## src/rtl/cpu_io_pkg.sv

```systemverilog
// Shared constants for the CPU I/O conditioning blocks.
// cnt_width() gives the debounce counter size for a given cycle count.
package cpu_io_pkg;

    localparam int SW_WIDTH                = 8;
    localparam int DEBOUNCE_CYCLES_DEFAULT = 1000000;
    localparam int DEBOUNCE_CYCLES_SIM     = 4;

    function automatic int cnt_width(input int cycles);
        return (cycles < 1) ? 1 : $clog2(cycles + 1);
    endfunction

endpackage

```

## src/rtl/switch_conditioner_if.sv

```systemverilog
// Switch bus between the board pins, the conditioner and the CPU I/O.
// The master drives raw levels; the slave (conditioner) returns clean levels and strobes.
interface switch_conditioner_if #(
    parameter int WIDTH = cpu_io_pkg::SW_WIDTH
);
    logic [WIDTH-1:0] sw_raw;
    logic [WIDTH-1:0] sw_clean;
    logic [WIDTH-1:0] sw_rise;
    logic [WIDTH-1:0] sw_fall;
    logic             sw_any_change;

    modport master (
        output sw_raw,
        input  sw_clean, sw_rise, sw_fall, sw_any_change
    );

    modport slave (
        input  sw_raw,
        output sw_clean, sw_rise, sw_fall, sw_any_change
    );
endinterface

```

## src/rtl/debounce_bit.sv

```systemverilog
// One switch bit: 2-FF synchroniser, saturating debounce counter, clean level
// and registered one-cycle rise/fall strobes.
module debounce_bit
    import cpu_io_pkg::*;
#(
    parameter int DEBOUNCE_CYCLES = DEBOUNCE_CYCLES_DEFAULT
) (
    input  logic clk,
    input  logic rst_n,
    input  logic sw_raw_i,
    output logic clean_o,
    output logic rise_o,
    output logic fall_o
);
    localparam int               CNT_W    = cnt_width(DEBOUNCE_CYCLES);
    localparam logic [CNT_W-1:0] CNT_LAST = CNT_W'((DEBOUNCE_CYCLES < 1) ? 0 : DEBOUNCE_CYCLES - 1);

    if (DEBOUNCE_CYCLES < 1) begin : g_bad_cfg
        $fatal(1, "debounce_bit: DEBOUNCE_CYCLES must be at least 1");
    end

    logic             sync1_q, sync2_q;
    logic             clean_q, clean_d;
    logic             rise_q, rise_d;
    logic             fall_q, fall_d;
    logic [CNT_W-1:0] cnt_q, cnt_d;

    // cnt==0 is IDLE, anything else is COUNTING toward a flip of the clean level.
    always_comb begin
        cnt_d   = cnt_q;
        clean_d = clean_q;
        rise_d  = 1'b0;
        fall_d  = 1'b0;
        if (sync2_q == clean_q) begin
            cnt_d = '0;
        end else if (cnt_q == CNT_LAST) begin
            cnt_d   = '0;
            clean_d = sync2_q;
            rise_d  = sync2_q;
            fall_d  = ~sync2_q;
        end else begin
            cnt_d = cnt_q + 1'b1;
        end
    end

    always_ff @(posedge clk) begin
        if (!rst_n) begin
            sync1_q <= 1'b0;
            sync2_q <= 1'b0;
            clean_q <= 1'b0;
            rise_q  <= 1'b0;
            fall_q  <= 1'b0;
            cnt_q   <= '0;
        end else begin
            sync1_q <= sw_raw_i;
            sync2_q <= sync1_q;
            clean_q <= clean_d;
            rise_q  <= rise_d;
            fall_q  <= fall_d;
            cnt_q   <= cnt_d;
        end
    end

    assign clean_o = clean_q;
    assign rise_o  = rise_q;
    assign fall_o  = fall_q;

endmodule

```

## src/rtl/switch_conditioner.sv

```systemverilog
// Conditions the raw board switches into clean CPU-visible levels, one
// independent debouncer per bit, plus a combined change strobe.
module switch_conditioner
    import cpu_io_pkg::*;
#(
    parameter int WIDTH           = SW_WIDTH,
    parameter int DEBOUNCE_CYCLES = DEBOUNCE_CYCLES_DEFAULT
) (
    input  logic                 clk,
    input  logic                 rst_n,
    switch_conditioner_if.slave  sw
);
    logic [WIDTH-1:0] clean_w;
    logic [WIDTH-1:0] rise_w;
    logic [WIDTH-1:0] fall_w;

    for (genvar gi = 0; gi < WIDTH; gi++) begin : g_bit
        debounce_bit #(
            .DEBOUNCE_CYCLES(DEBOUNCE_CYCLES)
        ) u_bit (
            .clk      (clk),
            .rst_n    (rst_n),
            .sw_raw_i (sw.sw_raw[gi]),
            .clean_o  (clean_w[gi]),
            .rise_o   (rise_w[gi]),
            .fall_o   (fall_w[gi])
        );
    end

    assign sw.sw_clean      = clean_w;
    assign sw.sw_rise       = rise_w;
    assign sw.sw_fall       = fall_w;
    // Strobes are already registered, so the OR lands in the same cycle.
    assign sw.sw_any_change = |(rise_w | fall_w);

endmodule

```

## src/flat_wrapper.sv

```systemverilog
// flat-port wrapper written by rule: the top's interface ports become plain ports
module switch_conditioner_flat import cpu_io_pkg::*;
#(
    parameter int WIDTH           = SW_WIDTH,
    parameter int DEBOUNCE_CYCLES = DEBOUNCE_CYCLES_DEFAULT
)
  (clk, rst_n, sw_sw_raw, sw_sw_clean, sw_sw_rise, sw_sw_fall, sw_sw_any_change);
  switch_conditioner_if #(.WIDTH(WIDTH)) sw_i ();
  input  logic clk;
  input  logic rst_n;
  input wire logic [$bits(sw_i.sw_raw)-1:0] sw_sw_raw;
  output wire logic [$bits(sw_i.sw_clean)-1:0] sw_sw_clean;
  output wire logic [$bits(sw_i.sw_rise)-1:0] sw_sw_rise;
  output wire logic [$bits(sw_i.sw_fall)-1:0] sw_sw_fall;
  output wire logic [$bits(sw_i.sw_any_change)-1:0] sw_sw_any_change;
  assign sw_i.sw_raw = sw_sw_raw;
  assign sw_sw_clean = sw_i.sw_clean;
  assign sw_sw_rise = sw_i.sw_rise;
  assign sw_sw_fall = sw_i.sw_fall;
  assign sw_sw_any_change = sw_i.sw_any_change;
  switch_conditioner #(.WIDTH(WIDTH), .DEBOUNCE_CYCLES(DEBOUNCE_CYCLES)) u_core (.clk(clk), .rst_n(rst_n), .sw(sw_i));
endmodule
```

## config.mk

```make
export PLATFORM = ihp-sg13g2
export DESIGN_NAME = switch_conditioner_flat
export DESIGN_NICKNAME = d
export VERILOG_FILES = /design/src/rtl/cpu_io_pkg.sv /design/src/rtl/switch_conditioner_if.sv /design/src/rtl/debounce_bit.sv /design/src/rtl/switch_conditioner.sv /design/src/flat_wrapper.sv
export SDC_FILE = /design/constraint.sdc
export NUM_CORES = 1
export LEC_CHECK = 0
export ABC_AREA = 1
export BUFFER_PORTS_ARGS = -buffer_cell sg13g2_buf_4
export CORE_ASPECT_RATIO = 1.1
export CORE_UTILIZATION = 41
export DETAILED_ROUTE_END_ITERATION = 8
export PLACE_DENSITY = 0.56
export SYNTH_ARGS = -nofsm -noshare
export SYNTH_HDL_FRONTEND = slang
export SYNTH_SLANG_ARGS = --single-unit
```

## constraint.sdc

```tcl
create_clock -name clk -period 4.7 [get_ports clk]
set_input_delay 1.175 -clock clk [delete_from_list [all_inputs] [get_ports clk]]
set_output_delay 1.175 -clock clk [all_outputs]
set_load 0.01 [all_outputs]
```

# [Word level (Yosys, flattened, before mapping)]
# Cells that the tools add are included.
[op_classes] add_sub_neg=8 eq_ne=16 bitwise_logic=26 n_reduce_logical=25
[op_table] op="$add A20 B1 Y20 const B" n=8
[op_table] op="$eq A20 B20 Y1 const B" n=8
[op_table] op="$reduce_or A3 Y1" n=16
[op_table] op="$not A1 Y1" n=25
[op_table] op="$reduce_and A2 Y1" n=8
[op_table] op="$eq A1 B1 Y1" n=8
[op_table] op="$or A8 B8 Y8" n=1
[op_table] op="$reduce_or A8 Y1" n=1
[word_totals] register_bits=200 input_bits=10

# [Depth between registers and ports, before layout]
# Gate-level depths: netlist of run 1.
[depth] word_depth=3 depth_mapped=13 depth_no_buf=13

# [Cells and area by module]
# A second synthesis of run 1 with hierarchy kept.
[hier_totals] hier_cells=1079 area_unflattened_um2=16997.0
[by_module_without_submodules] module="debounce_bit" instances=8 cells_per_inst=133 area_each_um2=2106.5 seq_area_each_um2=1224.7
[by_module_without_submodules] module="switch_conditioner" instances=1 cells_per_inst=15 area_each_um2=145.2 seq_area_each_um2=0.0

# [Worst setup path before layout of run 1]
# OpenSTA, ideal clock, no wires.
[synth_timing] path_type="input to register" startpoint="input rst_n" endpoint="register u_core.g_bit[0].u_bit.cnt_q[17]" setup_time_ps=131 arrival_time_ps=2043 path_slack_ps=2526 cell_stages=8 n_path_buf=2 path_cell_list="buf_1 -> inv_1 -> nor2_1 -> inv_1 -> nor2_1 -> inv_1 -> buf_1 -> nor3_1"
[synth_via] elab_chain_len=2
[synth_rtl] element="start, declared" line="flat_wrapper.sv:10" source="input logic rst_n;"
[synth_rtl] element="$not A1 Y1 (no line)"
[synth_rtl] element="$reduce_or A3 Y1 (no line)"
[synth_rtl] element="end signal, assigned" line="debounce_bit.sv:60" source="cnt_q <= cnt_d;"
[synth_rtl] element="end, declared" line="debounce_bit.sv:26" source="logic [CNT_W-1:0] cnt_q, cnt_d;"
# Every way passes these cells.
# A chain may end at the register's enable or synchronous reset.

# [Final worst setup path of run 1]
[layout_timing] startpoint="register u_core.g_bit[4].u_bit.rise_q" endpoint="output sw_sw_any_change"
[layout_via] elab_chain_len=2
[layout_rtl] element="start, declared" line="debounce_bit.sv:24" source="logic rise_q, rise_d;"
[layout_rtl] element="start signal, assigned" line="debounce_bit.sv:58" source="rise_q <= rise_d;"
[layout_rtl] element="$or A8 B8 Y8" line="switch_conditioner.sv:34" source="assign sw.sw_any_change = |(rise_w | fall_w);"
[layout_rtl] element="$reduce_or A8 Y1" line="switch_conditioner.sv:34"
[layout_rtl] element="end, declared" line="flat_wrapper.sv:15" source="output wire logic [$bits(sw_i.sw_any_change)-1:0] sw_sw_any_change;"
# Every way passes these cells.

==> flow_summary.ini, run 1 <==
[sta]
fin_crit_sh = 0.509
drv_fanout = 1
clock_skew_ns = 0.00462
fmax_mhz = 418
setup_viol = 0
final-hold-violation-count = 0
rsz0062_at_grt = no
tightest_slew_ns = 0.278
drv_slew = 0
period_needed_ns = 2.39
finalHoldWorstSlack_ns = 0.253
tns_ns = 0
max_slew_margin = 0.889

[drt]
wire_per_inst_um = 17.1
vias_per_cell = 4.90
antenna_left = 0
num_vias = 6373
remaining_drc_errors = 0
firstDrtPassIters = 4
drtIter0Drc = 242
drt_wl_total_mm = 22.3

[die]
die_y_um = 246
coreArea_um2 = 39700
fp.dieW_um = 226
initial_core_util = 0.416
pin_count = 35
rows = 55
die_area_um2 = 55600
nWellTaps = 0

[pwr]
max-vdd-ir-drop_mv = 11.3
power.density_nw_per_um2 = 195
leakagePower_nw = 1320
total_power_mw = 3.88

[min_path]
min-delay-path-class = flop to flop

[logic_synthesis]
seq_area_frac_synth = 0.593
ys_types = 27
syn_avg_cell_area_um2 = 16.0
netlist_area_um2 = 16500
ys_ff_latch = 200
synth_cells = 1031
synth_warnings = 1

[global_routing]
grt_max_degree = 17
grt_pass1_wl_mm = 37.5
antenna_found_initial = 0
grt_overflow = 0
grt_pass1_vias = 6646
grtUsageTotal = 0.0557

[clock_network]
numCtsBuffers = 49
cts_sinks = 200
clock-root-buffer = buf_8
cts_tree = built
post_cts_resized = 0
cts_setup_buffers = 0
postCtsHoldBufs = 0
clk_path_buf_depth = 3
htreeDepth = 5
clock_latency_ns = 0.37
clk_pin_slew_ns = 0.03

[critical_path]
max_stage_delay_ns = 0.26
required_ns = 3.52
cp.arrival_ns = 1.22
path_max_fanout = 2
crit_chain = nor4_1 -> nand4_1 -> buf_4
end_kind = primary output
startpoint_type = flop
critPathKind = flop to primary output
crit_slowest_cell = nand4_1

[placed_design]
portBuffers = 34
hpwl_mm = 17.2
finalWeightedCongestion = 0.460

[flow_run]
drv_cap = 0

[run_status]
violations = max-fanout violations
status = finished, violations left

[layout]
layout-drive-gt1-share = 0.110
num_antenna_cells = 0
nFillCells = 2293
layout_common_cells = 210 x nor2_1, 200 x dfrbpq_1, 200 x tiehi
layout.nets = 1305
layout_commonest_cell = nor2_1
syn2layout_area_growth_pct = 20.2
[state kept, by name (all words and copies together) (netlist names)]
signal	count
u_core.g_bit.u_bit.cnt_q	160
u_core.g_bit.u_bit.sync2_q	8
u_core.g_bit.u_bit.sync1_q	8
u_core.g_bit.u_bit.fall_o	8
u_core.g_bit.u_bit.rise_o	8
u_core.g_bit.u_bit.clean_o	8
[worst paths after layout]
| check | start | end | slack (ns) | cells past startpoint |
|---|---|---|---|---|
| worst max-delay path | u_core.g_bit[4].u_bit.rise_o$_SDFF_PP0_ | sw_sw_any_change | 2.31 | 3 |
| worst min-delay path | u_core.g_bit[5].u_bit.sync1_q$_SDFF_PN0_ | u_core.g_bit[5].u_bit.sync2_q$_SDFF_PN0_ | 0.25 | 2 |
| worst max register to register | u_core.g_bit[7].u_bit.cnt_q[0]$_SDFF_PP0_ | u_core.g_bit[7].u_bit.cnt_q[19]$_SDFF_PP0_ | 2.83 | 11 |
| worst min register to register | u_core.g_bit[5].u_bit.sync1_q$_SDFF_PN0_ | u_core.g_bit[5].u_bit.sync2_q$_SDFF_PN0_ | 0.25 | 2 |
[cell type report]
cell class	instances	area [um2]	area share
clock inverters	8	43.5	0.00219
inverters	175	954	0.0480
tie cells	200	1450	0.0730
clock buffers	49	1500	0.0757
multi-input cells	620	5520	0.278
repair buffers	49	602	0.0303
flip-flops and latches	200	9800	0.493
[cell families after synthesis]
family          count (synthesis)  synth area share
simple gates                  589             0.315
buf+inv                       210            0.0731
flops                         200             0.593
compound gates                 26            0.0147
xor+xnor                        5           0.00439
other cells                     1          0.000439
[cells in the mapped netlist]
master,n,area share
dfrbpq_1,200,0.59
inv_2,1,0.00044
inv_1,174,0.057
buf_1,35,0.015
nor2b_2,10,0.0077
nor3_2,30,0.030
nand4_1,16,0.011
nor2_2,4,0.0026
nand2b_1,6,0.0033
nand2b_2,2,0.0018
a22oi_1,4,0.0026
a21oi_1,8,0.0044
nand2_1,95,0.042
o21ai_1,14,0.0077
nand2_2,12,0.0079
nor2b_1,6,0.0033
nor4_1,15,0.0099
nor2_1,210,0.092
nand3_1,29,0.016
and4_1,1,0.00088
xnor2_1,5,0.0044
or4_1,6,0.0053
and2_1,10,0.0055
nor3_1,133,0.073
and3_1,3,0.0023
nor4_2,1,0.0013
tiehi,1,0.00044
[through the flow]
| step | worst slack (ns) | cells | util | cell area [um2] |
|---|---|---|---|---|
| 2_1_floorplan | 2.53 | 1230 | - | 18000 |
| 3_3_place_gp | 2.20 | 1244 | 0.461 | 18300 |
| 3_5_place_dp | 2.17 | 1244 | 0.461 | 18300 |
| 4_1_cts | 2.20 | 1301 | 0.500 | 19900 |
| 5_1_grt | 2.13 | 1301 | 0.500 | 19900 |
| 6_report | 2.31 | 1301 | 0.500 | 19900 |
[where the power goes]
| group | internal (mW) | switching (mW) |
|---|---|---|
| Sequential | 2.31 | 0.00266 |
| Clock | 1.02 | 0.505 |
| Combinational | 0.00848 | 0.0330 |
[worst max-delay path: cells and delay by family, from the launching register on]
family | cells | cell delay (ns)
flops | 1 | 0.21
buf+inv | 1 | 0.14
simple gates | 2 | 0.50
[routing by layer]
metal   share of wire  vias to the layer above  global-route usage  routed length [um]
Metal5              0                        -                   0                   0
Metal4         0.0082                        0                   0                 182
Metal3           0.40                       40              0.0849                8900
Metal2           0.59                     2583               0.144               13200
Metal1              -                     3750                   -                   -
Note: power is estimated with default switching activity, not from simulation.
==> inputs of run 2 (changes only) <==
PLACE_DENSITY = 0.58   (was 0.56)
clock period = 2.2 ns   (was 4.7 ns; I/O delays follow)
==> run 2 against run 1 <==
Die area unchanged; count of clock-buffer cells in the layout unchanged; core utilization about the same; hold slack worse by 0.0012 ns; the flow still finishes with violations (max-fanout violations); combinational power up 110%; clock power up 110%.
==> flow_summary.ini, run 2 (same netlist as run 1, synthesis figures left out) <==
[layout]
layout.nets = 1306
num_antenna_cells = 0
layout_commonest_cell = nor2_1
design_area_um2 = 19900
stdcell_count = 1302
layout-drive-gt1-share = 0.111
largest_register_ffs = 160
syn2layout_area_growth_pct = 20.3
layout_common_cells = 210 x nor2_1, 200 x dfrbpq_1, 200 x tiehi
regMostFlops = u_core.g_bit.u_bit.cnt_q

[placed_design]
post-place-cells = 1245
placedInstanceArea_um2 = 18300
portBuffers = 34
hpwl_mm = 17.0
finalWeightedCongestion = 0.451

[sta]
drv_fanout = 1
clock_skew_ns = 0.00551
tightest_slew_ns = 0.263
tns_ns = 0
rsz0062_at_grt = no
final-hold-violation-count = 0
fin_crit_sh = 0.861
max_slew_margin = 0.895
period_needed_ns = 1.89
drv_slew = 0
fmax_mhz = 528
setup_viol = 0

[clock_network]
numCtsBuffers = 49
clock_latency_ns = 0.37
cts_sinks = 200
cts_tree = built
clk_path_buf_depth = 3
cts_setup_buffers = 0
clock-root-buffer = buf_8
htreeDepth = 5
post_cts_resized = 0
clk_pin_slew_ns = 0.03
postCtsHoldBufs = 0

[critical_path]
r2r_cells = 11
cp.arrival_ns = 2.14
path_max_fanout = 5
startpoint_type = flop
r2r-end = u_core.g_bit[5].u_bit.cnt_q[18]$_SDFF_PP0_
reg2reg_from = u_core.g_bit[5].u_bit.cnt_q[0]$_SDFF_PP0_
end_kind = flop
crit_path_start = u_core.g_bit[5].u_bit.cnt_q[0]$_SDFF_PP0_
rrSetupSlack_ns = 0.31
critPathKind = flop to flop
required_ns = 2.45

[drt]
drt_wl_total_mm = 22.0
remaining_drc_errors = 0
drtIter0Drc = 202
antenna_left = 0
wire_per_inst_um = 16.9
vias_per_cell = 4.88
num_vias = 6350
firstDrtPassIters = 4

[min_path]
holdPathEnd = u_core.g_bit[7].u_bit.sync2_q$_SDFF_PN0_
worstHoldStart = u_core.g_bit[7].u_bit.sync1_q$_SDFF_PN0_
hold_depth = 2
min-delay-path-class = flop to flop

[pwr]
switchingPower_mw = 1.14
combPwrFrac = 0.011
seqPwrFrac = 0.598
max-vdd-ir-drop_mv = 11.0
clkPwrFrac = 0.391
power.density_nw_per_um2 = 416
p_sw_frac = 0.137
p_int_mw = 7.13
leakagePower_nw = 1320

[die]
coreArea_um2 = 39700
pin_count = 35
fp.dieW_um = 226
initial_core_util = 0.416
die_area_um2 = 55600
nWellTaps = 0
rows = 55
die_y_um = 246

[global_routing]
grtUsageTotal = 0.0555
grt_overflow = 0
grt_pass1_vias = 6636
grt_max_degree = 17
grt_pass1_wl_mm = 37.5
antenna_found_initial = 0

[run_status]
status = finished, violations left
violations = max-fanout violations

[flow_run]
drv_cap = 0
==> run 2: area by class of cell <==
cell class | count | area [um2]
fillers | 2306 | 19800
multi-input cells | 620 | 5520
inverters | 175 | 954
repair buffers | 50 | 611
clock buffers | 49 | 1500
flip-flops and latches | 200 | 9800
clock inverters | 8 | 43.5
tie cells | 200 | 1450
==> run 2: power groups by stage <==
stage               clock (mW)  combinational [mW]  sequential [mW]
global route              3.46               0.107             4.94
CTS                       3.31              0.0865             4.94
finish                    3.23              0.0893             4.95
floorplan                    0              0.0636             4.99
detailed placement           0              0.0862             4.99
global placement             0              0.0856             4.99
==> run 2: how the worst max path moves through the flow <==
| stage | endpoint | slack (ns) | cells past startpoint |
|---|---|---|---|
| 4_1_cts | u_core.g_bit[5].u_bit.cnt_q[18]$_SDFF_PP0_ | 0.25 | 11 |
| 5_1_grt | u_core.g_bit[5].u_bit.cnt_q[18]$_SDFF_PP0_ | 0.03 | 11 |
| 3_5_place_dp | u_core.g_bit[5].u_bit.cnt_q[18]$_SDFF_PP0_ | 0.28 | 11 |
| 3_3_place_gp | u_core.g_bit[5].u_bit.cnt_q[18]$_SDFF_PP0_ | 0.34 | 11 |
| 6_report | u_core.g_bit[5].u_bit.cnt_q[18]$_SDFF_PP0_ | 0.31 | 11 |
| 2_1_floorplan | u_core.g_bit[4].u_bit.cnt_q[18]$_SDFF_PP0_ | 0.64 | 11 |
==> run 2: layer usage <==
metal | vias to the layer above | wire length (um) | share of wire | track usage
Metal5 | - | 0 | 0 | 0
Metal4 | 0 | 160 | 0.0073 | 0
Metal3 | 34 | 9090 | 0.41 | 0.0876
Metal2 | 2565 | 12800 | 0.58 | 0.139
Metal1 | 3751 | - | - | -
==> run 2: metrics by stage <==
stage	total power, mW	util	setup slack (ns)	hold slack [ns]
floorplan	5.05	-	0.639	0.241
global placement	5.08	0.462	0.345	0.244
detailed placement	5.08	0.462	0.284	0.244
CTS	8.34	0.501	0.254	0.246
global route	8.51	0.501	0.0303	0.261
finish	8.27	0.501	0.306	0.252
==> run 2: worst max-delay path, stage by stage (launching register included) <==
cell	delay, ns
dfrbpq_1	0.20
nand2_2	0.08
nor3_2	0.15
nand4_1	0.22
nor3_2	0.17
nand3_1	0.19
nor3_2	0.16
nand3_1	0.18
nor3_2	0.20
and2_1	0.14
nor2_1	0.04
nor2_2	0.04
==> inputs of run 3 (changes only) <==
ABC_AREA = 0   (was 1)
==> run 3 against run 2 <==
The run still ends with max-fanout violations unresolved; first-iteration DRC count rose by 17%; global-route usage down 0.15 points; clock skew fell by 0.0014 ns; sequential share of layout area decreased by 0.94 points; highest routed layer unchanged; cell area increased by 1.9%; critical path depth decreased by 8; cell count is 8.7% lower; largest power group unchanged; core utilization decreased by 1.2 points; sequential power about the same; wire length increased by 1.9%; hold slack better by 0.0061 ns; critical path type is now flop to primary output.
==> flow_summary.ini, run 3 <==
[logic_synthesis]
synth_top_area_cell = dfrbpq_1
yosys.cell_count.top_type = dfrbpq_1
synthTopCellsByArea = dfrbpq_1 56%, xor2_1 7.3%, nor2_1 7.1%
ys_types = 30
synth.top_cell.area_share = 0.562
synth-xor-area-share = 0.132
synthFlopType = dfrbpq_1
netlist_area_um2 = 17400
ys_ff_latch = 200
synth_common_cells = 200 x dfrbpq_1, 171 x nor2_1, 88 x xor2_1
synth_warnings = 1
synth_comb_area_leader = simple AND/OR/NAND/NOR gates
synth_mux_area_frac = 0.00729
syn_avg_cell_area_um2 = 18.5
synth_cells = 944
synth_compound_area_frac = 0.00260
seq_area_frac_synth = 0.562
yosys.area_share.simple = 0.236

[sta]
drv_slew = 0
setup_viol = 0
max_slew_margin = 0.793
final-hold-violation-count = 0
period_needed_ns = 1.75
finalHoldWorstSlack_ns = 0.258
fin_crit_sh = 0.794
tns_ns = 0
drv_fanout = 1
rsz0062_at_grt = no
clock_skew_ns = 0.00413
tightest_slew_ns = 0.519
fmax_mhz = 573

[critical_path]
end_kind = primary output
critPathKind = flop to primary output
path_max_fanout = 2
required_ns = 1.65
cp.arrival_ns = 1.20
startpoint_type = flop

[global_routing]
grt_pass1_wl_mm = 37.5
grtUsageTotal = 0.0540
grt_pass1_vias = 6380
antenna_found_initial = 0
grt_max_degree = 17
grt_overflow = 0

[layout]
layout.nets = 1193
layout_common_cells = 200 x dfrbpq_1, 200 x tiehi, 171 x nor2_1
layout-drive-gt1-share = 0.0849
stdcell_count = 1189
regMostFlops = u_core.g_bit.u_bit.cnt_q
nFillCells = 2411
largest_register_ffs = 160
num_antenna_cells = 0
syn2layout_area_growth_pct = 16.3
design_area_um2 = 20300

[drt]
firstDrtPassIters = 4
remaining_drc_errors = 0
antenna_left = 0
drtIter0Drc = 236
vias_per_cell = 5.08
wl_metal3_mm = 9.21
dr_wl_metal4_um = 297
drt-metal2-wl_mm = 12.9
num_vias = 6036
wire_per_inst_um = 18.9
drt_wl_total_mm = 22.5

[min_path]
min-delay-path-class = flop to flop

[placed_design]
finalWeightedCongestion = 0.458
portBuffers = 34
hpwl_mm = 16.7
post-place-cells = 1132
placedInstanceArea_um2 = 18700

[flow_run]
drv_cap = 0

[clock_network]
post_cts_resized = 0
cts_tree = built
htreeDepth = 5
clock_latency_ns = 0.37
cts_setup_buffers = 0
postCtsHoldBufs = 0
numCtsBuffers = 49
clk_path_buf_depth = 3
clk_pin_slew_ns = 0.03
cts_sinks = 200
clock-root-buffer = buf_8

[die]
initial_core_util = 0.420
nWellTaps = 0
coreArea_um2 = 41500
fp.dieW_um = 232
die_y_um = 251
pin_count = 35
rows = 56
die_area_um2 = 58200

[run_status]
status = finished, violations left
violations = max-fanout violations

[pwr]
leakagePower_nw = 1410
max-vdd-ir-drop_mv = 4.43
power.density_nw_per_um2 = 408
total_power_mw = 8.28
-- run 3: cell count changes after synthesis, moves of 30 or more --
cell | previous run | this run
nand4_1 | 16 | 46
inv_1 | 174 | 37
nor3_1 | 133 | 24
xor2_1 | 0 | 88
nor2_1 | 210 | 171
xnor2_1 | 5 | 70
nand2_1 | 95 | 59
-- run 3: logic make-up after synthesis --
logic type	count (synthesis)
muxes	7
DFF	200
AOI/OAI and AO/OA	5
xor gates and xnor gates	158
and+or+nand+nor	463
other	1
buffers and inverters	110
-- run 3: path summary, 6_finish.rpt --
| check | start | cells past startpoint | end | slack (ns) |
|---|---|---|---|---|
| worst min-delay path | u_core.g_bit[2].u_bit.sync1_q$_SDFF_PN0_ | 1 | u_core.g_bit[2].u_bit.sync2_q$_SDFF_PN0_ | 0.26 |
| worst min register to register | u_core.g_bit[2].u_bit.sync1_q$_SDFF_PN0_ | 1 | u_core.g_bit[2].u_bit.sync2_q$_SDFF_PN0_ | 0.26 |
| worst max register to register | u_core.g_bit[2].u_bit.cnt_q[1]$_SDFF_PP0_ | 6 | u_core.g_bit[2].u_bit.cnt_q[8]$_SDFF_PP0_ | 0.62 |
| worst max-delay path | u_core.g_bit[0].u_bit.fall_o$_SDFF_PP0_ | 3 | sw_sw_any_change | 0.45 |
-- run 3: power breakdown --
part | total [mW] | switching, mW | internal, mW
clock network | 3.24 | 1.07 | 2.17
registers | 4.95 | 0.00847 | 4.94
logic | 0.0853 | 0.0638 | 0.0214
-- run 3: metrics by stage --
step / worst slack, ns / util
floorplan: 0.852 / -
global placement: 0.578 / 0.452
detailed placement: 0.549 / 0.452
CTS: 0.311 / 0.489
global route: 0.258 / 0.489
finish: 0.454 / 0.489
-- run 3: area by class of cell --
cell class                      count  area, um2  area share
Clock inverter                      8       43.5     0.00215
Inverter                           37        201     0.00994
Timing Repair Buffer               62        697      0.0344
Tie cell                          200       1450      0.0716
Sequential cell                   200       9800       0.483
Clock buffer                       49       1500      0.0742
Multi-Input combinational cell    633       6570       0.324
-- run 3: per-layer routing --
metal	GRT usage	vias up	share of wire
Metal1	-	3507	-
Metal2	0.141	2498	0.58
Metal4	0	0	0.013
Metal3	0.0818	31	0.41
Metal5	0	-	0
-- run 3: worst max-delay path: stages, from the launching register on --
cell	delay [ns]
dfrbpq_1	0.21
nor4_1	0.32
nand4_1	0.18
buf_4	0.12
